$ cat src/rtl/ps2_keyboard_receiver.sv
// rtl/ps2_keyboard_receiver.sv - PS/2 keyboard scan-code receiver with E0/F0 prefix decoding
module ps2_keyboard_receiver #(
  parameter int TIMEOUT_CYCLES = 50000,
  parameter int FILTER_LEN     = 4
) (
  input  logic       clk,
  input  logic       rst_n,
  input  logic       ps2_clk,
  input  logic       ps2_data,
  output logic [7:0] key_code,
  output logic       key_valid,
  output logic       key_released,
  output logic       key_extended,
  output logic       frame_error
);

  localparam int TW = $clog2(TIMEOUT_CYCLES + 1);

  typedef enum logic [1:0] {IDLE, DATA, PARITY, STOP} state_t;

  logic                  clk_meta_q, clk_sync_q, data_meta_q, data_sync_q;
  logic [FILTER_LEN-1:0] hist_q, hist_d;
  logic                  filt_q, filt_prev_q;
  logic                  fall;

  state_t                state_q, state_d;
  logic [2:0]            bit_cnt_q, bit_cnt_d;
  logic [7:0]            shift_q, shift_d;
  logic                  parity_q, parity_d;
  logic [TW-1:0]         tmo_q, tmo_d;
  logic                  e0_q, e0_d, f0_q, f0_d;
  logic [7:0]            code_q, code_d;
  logic                  valid_q, valid_d, rel_q, rel_d, ext_q, ext_d, ferr_q, ferr_d;

  // Synchronize both raw lines into clk; idle bus level is high.
  always_ff @(posedge clk or negedge rst_n) begin
    if (!rst_n) begin
      clk_meta_q  <= 1'b1;
      clk_sync_q  <= 1'b1;
      data_meta_q <= 1'b1;
      data_sync_q <= 1'b1;
    end else begin
      clk_meta_q  <= ps2_clk;
      clk_sync_q  <= clk_meta_q;
      data_meta_q <= ps2_data;
      data_sync_q <= data_meta_q;
    end
  end

  // Sample history including the current synchronized sample.
  always_comb begin
    hist_d    = hist_q << 1;
    hist_d[0] = clk_sync_q;
  end

  // Glitch filter: level changes only after FILTER_LEN equal samples in a row.
  always_ff @(posedge clk or negedge rst_n) begin
    if (!rst_n) begin
      hist_q      <= '1;
      filt_q      <= 1'b1;
      filt_prev_q <= 1'b1;
    end else begin
      hist_q      <= hist_d;
      filt_prev_q <= filt_q;
      if (hist_d == '1)      filt_q <= 1'b1;
      else if (hist_d == '0) filt_q <= 1'b0;
    end
  end

  assign fall = filt_prev_q & ~filt_q;

  // Frame FSM, timeout supervision and scan-code prefix decoding.
  always_comb begin
    state_d   = state_q;
    bit_cnt_d = bit_cnt_q;
    shift_d   = shift_q;
    parity_d  = parity_q;
    tmo_d     = '0;
    e0_d      = e0_q;
    f0_d      = f0_q;
    code_d    = code_q;
    ext_d     = ext_q;
    valid_d   = 1'b0;
    rel_d     = 1'b0;
    ferr_d    = 1'b0;
    case (state_q)
      IDLE: begin
        if (fall && !data_sync_q) begin
          state_d   = DATA;
          bit_cnt_d = 3'd0;
        end
      end
      DATA: begin
        if (fall) begin
          shift_d   = {data_sync_q, shift_q[7:1]};
          bit_cnt_d = bit_cnt_q + 3'd1;
          if (bit_cnt_q == 3'd7) state_d = PARITY;
        end
      end
      PARITY: begin
        if (fall) begin
          parity_d = data_sync_q;
          state_d  = STOP;
        end
      end
      STOP: begin
        if (fall) begin
          state_d = IDLE;
          if (data_sync_q && (^{shift_q, parity_q})) begin
            case (shift_q)
              8'hE0: e0_d = 1'b1;
              8'hF0: f0_d = 1'b1;
              8'hE1: begin
                e0_d = 1'b0;
                f0_d = 1'b0;
              end
              default: begin
                code_d  = shift_q;
                ext_d   = e0_q;
                rel_d   = f0_q;
                valid_d = ~f0_q;
                e0_d    = 1'b0;
                f0_d    = 1'b0;
              end
            endcase
          end else begin
            ferr_d = 1'b1;
            e0_d   = 1'b0;
            f0_d   = 1'b0;
          end
        end
      end
      default: state_d = IDLE;
    endcase
    // An abandoned partial frame overrides whatever the case above decided.
    if (state_q != IDLE && !fall) begin
      if (tmo_q == TW'(TIMEOUT_CYCLES - 1)) begin
        state_d = IDLE;
        ferr_d  = 1'b1;
        e0_d    = 1'b0;
        f0_d    = 1'b0;
      end else begin
        tmo_d = tmo_q + 1'b1;
      end
    end
  end

  // State and output registers.
  always_ff @(posedge clk or negedge rst_n) begin
    if (!rst_n) begin
      state_q   <= IDLE;
      bit_cnt_q <= 3'd0;
      shift_q   <= 8'h00;
      parity_q  <= 1'b0;
      tmo_q     <= '0;
      e0_q      <= 1'b0;
      f0_q      <= 1'b0;
      code_q    <= 8'h00;
      ext_q     <= 1'b0;
      valid_q   <= 1'b0;
      rel_q     <= 1'b0;
      ferr_q    <= 1'b0;
    end else begin
      state_q   <= state_d;
      bit_cnt_q <= bit_cnt_d;
      shift_q   <= shift_d;
      parity_q  <= parity_d;
      tmo_q     <= tmo_d;
      e0_q      <= e0_d;
      f0_q      <= f0_d;
      code_q    <= code_d;
      ext_q     <= ext_d;
      valid_q   <= valid_d;
      rel_q     <= rel_d;
      ferr_q    <= ferr_d;
    end
  end

  assign key_code     = code_q;
  assign key_valid    = valid_q;
  assign key_released = rel_q;
  assign key_extended = ext_q;
  assign frame_error  = ferr_q;

endmodule

$ cat config.mk
export PLATFORM = asap7
export DESIGN_NAME = ps2_keyboard_receiver
export DESIGN_NICKNAME = d
export VERILOG_FILES = /design/src/rtl/ps2_keyboard_receiver.sv
export SDC_FILE = /design/constraint.sdc
export NUM_CORES = 1
export LEC_CHECK = 0
export ABC_CLOCK_PERIOD_IN_PS = 520
export CORE_UTILIZATION = 56
export CORNER = WC
export CTS_CLUSTER_SIZE = 10
export DETAILED_ROUTE_END_ITERATION = 10
export DONT_BUFFER_PORTS = 1
export PLACE_DENSITY = 0.77
export SYNTH_ARGS = -nofsm -noshare
export SYNTH_HDL_FRONTEND = slang
export SYNTH_SLANG_ARGS = --single-unit
$ cat constraint.sdc
# times in ps, capacitances in fF
create_clock -name clk -period 520 [get_ports clk]
set_clock_uncertainty 15 [all_clocks]
set_input_delay 104 -clock clk [delete_from_list [all_inputs] [get_ports clk]]
set_output_delay 104 -clock clk [all_outputs]
set_load 5 [all_outputs]
==> flow_summary.json, run 1 <==
{
  "finalPower_uw": 305,
  "postRouteAntennaNets": 0,
  "netlist_instances": 230,
  "grt.m2_usage_pct": 16.0,
  "status": "complete, but fails checks",
  "grt_max_degree": 54,
  "diodes": 0,
  "cp-startpoint": "tmo_q[4]$_DFF_PN0_",
  "globalRoutem3Util_pct": 14.8,
  "tightest_slew_ps": 170,
  "hp-start": "ps2_data",
  "cellPowerDensity_mw_per_mm2": 7140,
  "cts_buffers": 5,
  "slew_headroom_pct": 47.0,
  "required_ps": 566,
  "finalMaxSlewViolations": 0,
  "worstPathMaxFanout": 3,
  "cts_tree": "built",
  "core_area_sq_um": 62.6,
  "fmax_mhz": 1890,
  "grt_pass1_wl_um": 929,
  "dp_slack_ps": 2.06,
  "drtPass1Iterations": 4,
  "synth-seq-area-share_pct": 55.1,
  "worstSetupEndpointType": "flop",
  "multi_input_area_sq_um": 14.5,
  "drc": 0,
  "maxCapViolations": 0,
  "drt_wl_total_um": 535,
  "violations": "setup timing",
  "p_leak_uw": 0.403,
  "grt_pass1_vias": 2117,
  "fin_nets": 312,
  "globalplace.congestion": 0.560,
  "syn_area_sq_um": 36.5,
  "io_pins": 16,
  "cp.arrival_ps": 575,
  "globalRoute.busiestLayer": "M2",
  "h-tree-depth": 2,
  "yosys_warnings": 1,
  "synthDistinctLibCells": 27,
  "fp.dieW_um": 10.1,
  "layout_setup_ws_ps": -8.95,
  "min_path_type": "input pin to flop",
  "start_util_pct": 58.3,
  "drive_gt1_share_pct": 23.9,
  "ctsLongestPathBuffers": 2,
  "port_buffers": 0,
  "clock-sinks": 53,
  "grt_overflow": 0,
  "period_needed_ps": 529,
  "syn_avg_cell_area_sq_um": 0.159,
  "m4_usage_pct": 2.27,
  "finalSetupViolCount": 1,
  "dieArea_sq_um": 101,
  "drt-initial-drc-count": 24,
  "cts-root-buf": "BUFx2",
  "clk_latency_ps": 87,
  "dp.final_hpwl_um": 398,
  "critPathKind": "flop to flop",
  "routedWlPerCell_um": 1.46,
  "nFillCells": 334,
  "final_cell_mix": "53 x DFFASRHQNx1, 53 x TIEHIx1, 30 x INVx1, 29 x BUFx2, 20 x NAND2x1",
  "avgViaCountPerCell": 5.95,
  "setup_tns_ps": -8.95,
  "timing_hold_violations_final": 0,
  "startpoint_type": "flop",
  "ys_seq_elements": 53,
  "postCtsSetupRepairBufs": 0,
  "fp.dieH_um": 10.1,
  "placement_rows": 29,
  "syn2layout_area_growth_pct": 16.9,
  "grt_use_total_pct": 7.10,
  "rr_startpoint": "tmo_q[4]$_DFF_PN0_",
  "clk_pin_slew_worst_paths_ps": 67,
  "seq_area_sq_um": 20.1,
  "rsz0062_at_grt": "true",
  "ir_drop_mv": 1.88,
  "period_share_pct": 102,
  "vias": 2185
}
==> per-stage QoR <==
step                hold WS [ps]  instances  util, %  area (sq um)
global placement            50.5        353     66.2          41.4
detailed placement          49.7        353     66.2          41.4
floorplan                   46.2        282        -          38.8
global route                7.35        367     68.2          42.7
CTS                        0.910        366     68.1          42.6
finish                      16.9        367     68.2          42.7
==> flip-flops by register name, indices dropped and copies added (netlist names) <==
| name | cells |
|---|---|
| key_code | 8 |
| clk_meta_q | 1 |
| key_released | 1 |
| filt_q | 1 |
| filt_prev_q | 1 |
| shift_q | 8 |
| f0_q | 1 |
| tmo_q | 16 |
| bit_cnt_q | 3 |
| frame_error | 1 |
| key_valid | 1 |
| e0_q | 1 |
| parity_q | 1 |
| key_extended | 1 |
| data_meta_q | 1 |
| state_q | 2 |
| hist_q | 3 |
| clk_sync_q | 1 |
| data_sync_q | 1 |
==> path summary, 6_finish.rpt <==
path                                          to  slack [ps]  cells after the start
max                          tmo_q[15]$_DFF_PN0_          -9                      6
min                        data_meta_q$_DFF_PN1_          17                      2
max reg2reg                  tmo_q[15]$_DFF_PN0_          -9                      6
min reg2reg                data_sync_q$_DFF_PN1_          51                      1
max in group asynchronous  data_sync_q$_DFF_PN1_         396                      2
min in group asynchronous   state_q[0]$_DFF_PN0_          25                      2
==> timing repair <==
action	in CTS	in global routing
gates cloned	0	0
hold endpoints to repair	55	10
setup endpoints to repair	1	1
hold buffers	5	1
pin swaps	0	0
==> cell families after synthesis <==
| group | Yosys count | share of synthesized area (%) |
|---|---|---|
| AND/OR/NAND/NOR | 92 | 23.7 |
| flip-flops | 53 | 55.1 |
| buffers and inverters | 37 | 5.00 |
| AO/OA/AOI/OAI | 36 | 11.2 |
| XOR/XNOR | 11 | 4.84 |
| other | 1 | 0.120 |
==> where the power goes <==
group | switching [uW] | internal, uW | total (uW)
Combinational | 75.8 | 62.9 | 139
Clock | 28.6 | 15.6 | 44.2
Sequential | 17.0 | 104 | 122
Total | 121 | 183 | 305
==> routing by layer <==
metal  up-vias  wire, um
M7           -         0
M6           0         0
M5           0         9
M4          10        48
M3          93       279
M2        1213       198
M1         869         -
==> cells in the mapped netlist <==
cell type	instances	area share [%]
DFFASRHQNx1	53	55
INVx1	30	3.6
NAND2x1	20	4.8
AND3x1	18	4.3
AOI21x1	14	4.5
AND4x1	13	3.6
AND2x2	8	1.9
OAI21x1	8	2.6
OR3x1	8	1.9
BUFx2	7	1.4
NOR2x1	7	1.7
OA21x2	7	2.0
XNOR2x2	7	3.1
AO21x1	5	1.2
AND3x2	4	1.1
OR2x2	4	0.96
XOR2x2	4	1.8
OR4x1	2	0.56
OR4x2	2	0.64
OR5x2	2	0.72
AND2x4	1	0.40
AND5x1	1	0.32
AO31x2	1	0.64
AOI22x1	1	0.40
NAND3x1	1	0.44
OR5x1	1	0.32
TIEHIx1	1	0.12
==> worst max-delay path, cell delays in order (launching register included) <==
cell and delay (ps):
DFFASRHQNx1 106, OR5x2 92, OR5x2 77, OR4x2 74, OR4x1 61, XOR2x2 55, AND2x4 27
==> layout make-up <==
cell class                 count  share of cell area [%]
sequential                    53                    47.1
tie                           53                    5.43
clock inverter                 2                   0.342
clock buffer                   6                    1.33
timing repair buffer          26                    4.72
inverter                      30                    3.08
multi-input combinational    139                    34.0
tap                           58                    3.96
(Power assumes the default switching activity.)
==> run 2: changes to the inputs <==
--- a/config.mk
+++ b/config.mk
@@ -6,11 +6,11 @@
 export NUM_CORES = 1
 export LEC_CHECK = 0
 export ABC_CLOCK_PERIOD_IN_PS = 520
-export CORE_UTILIZATION = 56
+export BUFFER_PORTS_ARGS = -buffer_cell BUFx2_ASAP7_75t_R
+export CORE_UTILIZATION = 54
 export CORNER = WC
 export CTS_CLUSTER_SIZE = 10
 export DETAILED_ROUTE_END_ITERATION = 10
-export DONT_BUFFER_PORTS = 1
 export PLACE_DENSITY = 0.77
 export SYNTH_ARGS = -nofsm -noshare
 export SYNTH_HDL_FRONTEND = slang
==> run 2 against run 1 <==
  * The run still ends with setup timing unresolved
  * Fmax is 0.18% higher
  * Routed wire length decreased by 6.2%
  * Final cell count up 4.9%
  * Sequential power about the same
  * Cell area up 2.7%
  * Clock power down 9.7%
  * Utilization shrank 1.9 points
  * Register-to-register slack about the same
  * Critical path type unchanged
  * Highest routed layer unchanged
==> flow_summary.json, run 2 (synthesis results as in run 1) <==
{
  "p_leak_uw": 0.430,
  "fp.dieH_um": 10.2,
  "cellPowerDensity_mw_per_mm2": 7020,
  "violations": "setup timing",
  "drt-initial-drc-count": 53,
  "grt_use_total_pct": 6.25,
  "globalplace.congestion": 0.566,
  "largest-register": "tmo_q",
  "syn2layout_area_growth_pct": 20.1,
  "diodes": 0,
  "nFillCells": 363,
  "status": "complete, but fails checks",
  "drc": 0,
  "fin_nets": 328,
  "io_pins": 16,
  "finalSetupViolCount": 1,
  "final_cell_mix": "53 x DFFASRHQNx1, 53 x TIEHIx1, 45 x BUFx2, 30 x INVx1, 20 x NAND2x1",
  "grt_overflow": 0,
  "layout_setup_ws_ps": -8.00,
  "ctsLongestPathBuffers": 2,
  "grt_pass1_vias": 1947,
  "fp.dieW_um": 10.2,
  "fin_hold_ws_ps": 6.07,
  "startpoint_type": "flop",
  "cts-resized-gates": 0,
  "ff2ff_path_depth": 6,
  "worstSetupEndpointType": "flop",
  "h-tree-depth": 2,
  "timing_hold_violations_final": 0,
  "period_needed_ps": 528,
  "start_util_pct": 55.2,
  "cts-root-buf": "BUFx2",
  "fmax_mhz": 1890,
  "drive_gt1_share_pct": 27.7,
  "clk_latency_ps": 88,
  "maxCapViolations": 0,
  "port_buffers": 15,
  "placed_cells": 372,
  "min_path_type": "input pin to async pin",
  "placement_rows": 30,
  "grt_max_degree": 27,
  "globalRoute.busiestLayer": "M2",
  "drtPass1Iterations": 2,
  "fin_cells": 385,
  "postRouteAntennaNets": 0,
  "clk_pin_slew_worst_paths_ps": 74,
  "required_ps": 569,
  "m4_usage_pct": 2.16,
  "period_share_pct": 102,
  "setup_tns_ps": -8.00,
  "avgViaCountPerCell": 5.85,
  "grt.m2_usage_pct": 14.9,
  "core_area_sq_um": 66.0,
  "cts_buffers": 5,
  "globalRoutem3Util_pct": 12.0,
  "slew_headroom_pct": 51.5,
  "critPathKind": "flop to flop",
  "largest_register_ffs": 16,
  "rsz0062_at_grt": "true",
  "vias": 2252,
  "routedWlPerCell_um": 1.30,
  "dpl_cell_area_sq_um": 42.8,
  "cp.arrival_ps": 577,
  "multi_input_area_sq_um": 14.5,
  "ir_drop_mv": 2.16,
  "seq_area_sq_um": 20.1,
  "tightest_slew_ps": 155,
  "worstPathMaxFanout": 3,
  "drt_wl_total_um": 502,
  "grt_pass1_wl_um": 836,
  "cts_tree": "built",
  "clock-sinks": 53,
  "dieArea_sq_um": 104,
  "dp.final_hpwl_um": 388,
  "fin_area_sq_um": 43.8,
  "finalMaxSlewViolations": 0
}
## run 2: worst max-delay path, stage by stage (launching register included)
cell	delay, ps
DFFASRHQNx1	107
OR5x2	90
OR5x2	78
OR4x2	74
OR4x1	61
XOR2x2	54
AND2x4	26
## run 2: path summary, 6_finish.rpt
| check | start | to | slack [ps] |
|---|---|---|---|
| min in group clk | ps2_clk | clk_meta_q$_DFF_PN1_ | 15 |
| setup / recovery | tmo_q[1]$_DFF_PN0_ | tmo_q[15]$_DFF_PN0_ | -8 |
| hold / removal | rst_n | key_released$_DFF_PN0_ | 6 |
| max in group asynchronous | rst_n | data_meta_q$_DFF_PN1_ | 355 |
| setup reg to reg | tmo_q[1]$_DFF_PN0_ | tmo_q[15]$_DFF_PN0_ | -8 |
| hold reg to reg | clk_meta_q$_DFF_PN1_ | clk_sync_q$_DFF_PN1_ | 51 |
## run 2: power breakdown
group	leakage, uW	switching, uW	internal (uW)
logic	0.304	77.0	68.9
registers	0.117	17.0	104
clock network	0.00849	28.9	11.0
total	0.430	123	184
## run 2: layer usage
metal / share of wire [%] / up-vias / wire length [um]
M7: 0 / - / 0
M4: 7.8 / 13 / 39
M2: 40 / 1256 / 203
M3: 50 / 82 / 249
M1: - / 901 / -
M6: 0 / 0 / 0
M5: 2.0 / 0 / 10
## run 2: layout make-up
type                       instances  share of cell area, %
tap                               60                   3.99
timing repair buffer              42                   7.29
multi-input combinational        139                   33.2
inverter                          30                   3.00
tie                               53                   5.29
clock inverter                     2                  0.399
sequential                        53                   45.9
clock buffer                       6                  0.999
## run 2: repair_timing
action                                  4_1_cts  5_1_grt
hold buffers                                  3        0
hold endpoints to repair                     10        0
endpoints found under the setup margin        1        1
setup buffers                                 0        2
## run 2: per-stage QoR
| step | total power (uW) | worst slack [ps] | utilization, % |
|---|---|---|---|
| 3_3_place_gp | 265 | 6.87 | 64.8 |
| 6_report | 308 | -8.00 | 66.3 |
| 4_1_cts | 307 | -11.1 | 66.1 |
| 5_1_grt | 319 | -17.7 | 66.3 |
| 2_1_floorplan | 240 | -52.1 | - |
| 3_5_place_dp | 268 | 1.99 | 64.8 |
==> run 3: changes to the inputs <==
--- a/config.mk
+++ b/config.mk
@@ -15,3 +15,4 @@
 export SYNTH_ARGS = -nofsm -noshare
 export SYNTH_HDL_FRONTEND = slang
 export SYNTH_SLANG_ARGS = --single-unit
+export TNS_END_PERCENT = 10
==> run 3 against run 2 <==
  * The flow still finishes with violations (setup timing)
  * Clock-buffer cell count grew 1
  * Register-to-register slack lost 2 ps
  * Clock power shrank 4%
  * Die area is the same
  * Global-route usage grew 0.21 points
  * Fmax shrank 0.35%
  * Sequential power is essentially flat
  * Final cell count shrank 1.3%
  * Routed wire length grew 0.20%
  * Largest power group unchanged
  * Highest routed layer unchanged
==> flow_summary.json, run 3 (synthesis results as in run 1) <==
{
  "placement_rows": 30,
  "grt_use_total_pct": 6.46,
  "violations": "setup timing",
  "avgViaCountPerCell": 5.92,
  "final_cell_mix": "53 x DFFASRHQNx1, 53 x TIEHIx1, 43 x BUFx2, 30 x INVx1, 20 x NAND2x1",
  "placed_cells": 370,
  "diodes": 0,
  "clk_latency_ps": 84,
  "fin_nets": 323,
  "required_ps": 563,
  "path_common_cell": "OR5x2",
  "path_delay_family": "simple AND/OR/NAND/NOR gates",
  "p_leak_uw": 0.422,
  "grt_max_degree": 25,
  "period_share_pct": 102,
  "fmax_mhz": 1890,
  "grt_pass1_wl_um": 875,
  "globalplace.congestion": 0.553,
  "dieArea_sq_um": 104,
  "status": "complete, but fails checks",
  "drtPass1Iterations": 4,
  "slew_headroom_pct": 46.4,
  "drive_gt1_share_pct": 26.6,
  "wl_m4_um": 54,
  "io_pins": 16,
  "route.m3.wl_um": 247,
  "cp.arrival_ps": 573,
  "min_path_type": "input pin to async pin",
  "final_util_pct": 65.7,
  "finalMaxSlewViolations": 0,
  "wl_m2_um": 191,
  "critPathSlowestCell": "DFFASRHQNx1",
  "drt-initial-drc-count": 38,
  "cts-root-buf": "BUFx2",
  "rsz0062_at_grt": "true",
  "ir_drop_mv": 1.88,
  "clock-sinks": 53,
  "period_needed_ps": 530,
  "largest-register": "tmo_q",
  "drc": 0,
  "fin_cells": 380,
  "postRouteAntennaNets": 0,
  "cts-resized-gates": 0,
  "setup_tns_ps": -9.85,
  "layout_setup_ws_ps": -9.85,
  "cts_buffers": 5,
  "start_util_pct": 55.2,
  "core_area_sq_um": 66.0,
  "finalSetupViolCount": 1,
  "largest_register_ffs": 16,
  "startpoint_type": "flop",
  "timing_hold_violations_final": 0,
  "critPathKind": "flop to flop",
  "routedWlPerCell_um": 1.32,
  "h-tree-depth": 2,
  "critPathBufInv": 0,
  "clk_pin_slew_worst_paths_ps": 67,
  "syn2layout_area_growth_pct": 18.9,
  "fp.dieW_um": 10.2,
  "ctsLongestPathBuffers": 2,
  "cp_slowest_stage_delay_ps": 105,
  "tightest_slew_ps": 172,
  "drt_wl_total_um": 503,
  "cellPowerDensity_mw_per_mm2": 6990,
  "path_cells": "OR5x2 > OR5x2 > OR4x2 > OR4x1 > XOR2x2 > AND2x4",
  "worstSetupEndpointType": "flop",
  "grt_overflow": 0,
  "grt_pass1_vias": 2036,
  "maxCapViolations": 0,
  "fp.dieH_um": 10.2,
  "cts_tree": "built",
  "nFillCells": 348,
  "vias": 2248,
  "worstPathMaxFanout": 3,
  "dp.final_hpwl_um": 399,
  "port_buffers": 15
}
## run 3: changes by cell type in the layout (fill, tap and decap cells not counted)
cell	before	now
BUFx5	1	0
INVx4	2	1
BUFx2	45	43
BUFx3	1	0
## run 3: cell type report
| class | instances | area (sq um) | area share (%) |
|---|---|---|---|
| flip-flops and latches | 53 | 20.1 | 46.3 |
| multi-input cells | 139 | 14.5 | 33.5 |
| repair buffers | 37 | 2.77 | 6.39 |
| tie cells | 53 | 2.32 | 5.35 |
| well taps | 60 | 1.75 | 4.03 |
| inverters | 30 | 1.31 | 3.03 |
| clock buffers | 7 | 0.510 | 1.18 |
| clock inverters | 1 | 0.0875 | 0.202 |
## run 3: layer usage
| metal | global-route usage [%] | vias up | share of wire, % |
|---|---|---|---|
| M1 | - | 891 | - |
| M2 | 15.3 | 1234 | 38 |
| M3 | 12.8 | 111 | 49 |
| M4 | 2.08 | 12 | 11 |
| M5 | 1.58 | 0 | 2.0 |
| M6 | 0 | 0 | 0 |
| M7 | 0 | - | 0 |
## run 3: what timing repair did
action | 4_1_cts | 5_1_grt
setup buffers | 0 | 0
hold buffers | 2 | 0
pin swaps | 0 | 0
setup endpoints to repair | 1 | 1
hold endpoints to repair | 2 | 0
## run 3: metrics by stage
stage | area [sq um] | setup WS (ps) | hold WS, ps | power, uW
2_1_floorplan | 38.8 | -52.1 | 46.2 | 240
3_3_place_gp | 42.6 | 6.58 | 53.8 | 266
3_5_place_dp | 42.6 | 3.18 | 56.0 | 268
4_1_cts | 43.4 | -7.99 | 12.0 | 305
5_1_grt | 43.4 | -15.4 | 7.15 | 315
6_report | 43.4 | -9.85 | 12.6 | 303
## run 3: worst reg2reg max path, stage by stage, from the launching register on
cell and delay (ps):
DFFASRHQNx1 105, OR5x2 91, OR5x2 78, OR4x2 74
OR4x1 62, XOR2x2 54, AND2x4 26
## run 3: path summary, 6_finish.rpt
check	cells after the start	to	from	slack (ps)
setup / recovery	6	tmo_q[15]$_DFF_PN0_	tmo_q[4]$_DFF_PN0_	-10
hold / removal	1	key_code[2]$_DFFE_PN0P_	rst_n	13
setup reg to reg	6	tmo_q[15]$_DFF_PN0_	tmo_q[4]$_DFF_PN0_	-10
hold reg to reg	1	clk_sync_q$_DFF_PN1_	clk_meta_q$_DFF_PN1_	52
max in group asynchronous	2	filt_prev_q$_DFF_PN1_	rst_n	328
min in group clk	2	data_meta_q$_DFF_PN1_	ps2_data	18
## run 3: power breakdown
group	leakage (uW)	internal [uW]	switching [uW]
Sequential	0.117	104	17.0
Clock	0.00801	11.5	27.0
Combinational	0.297	67.2	75.4
Total	0.422	183	119
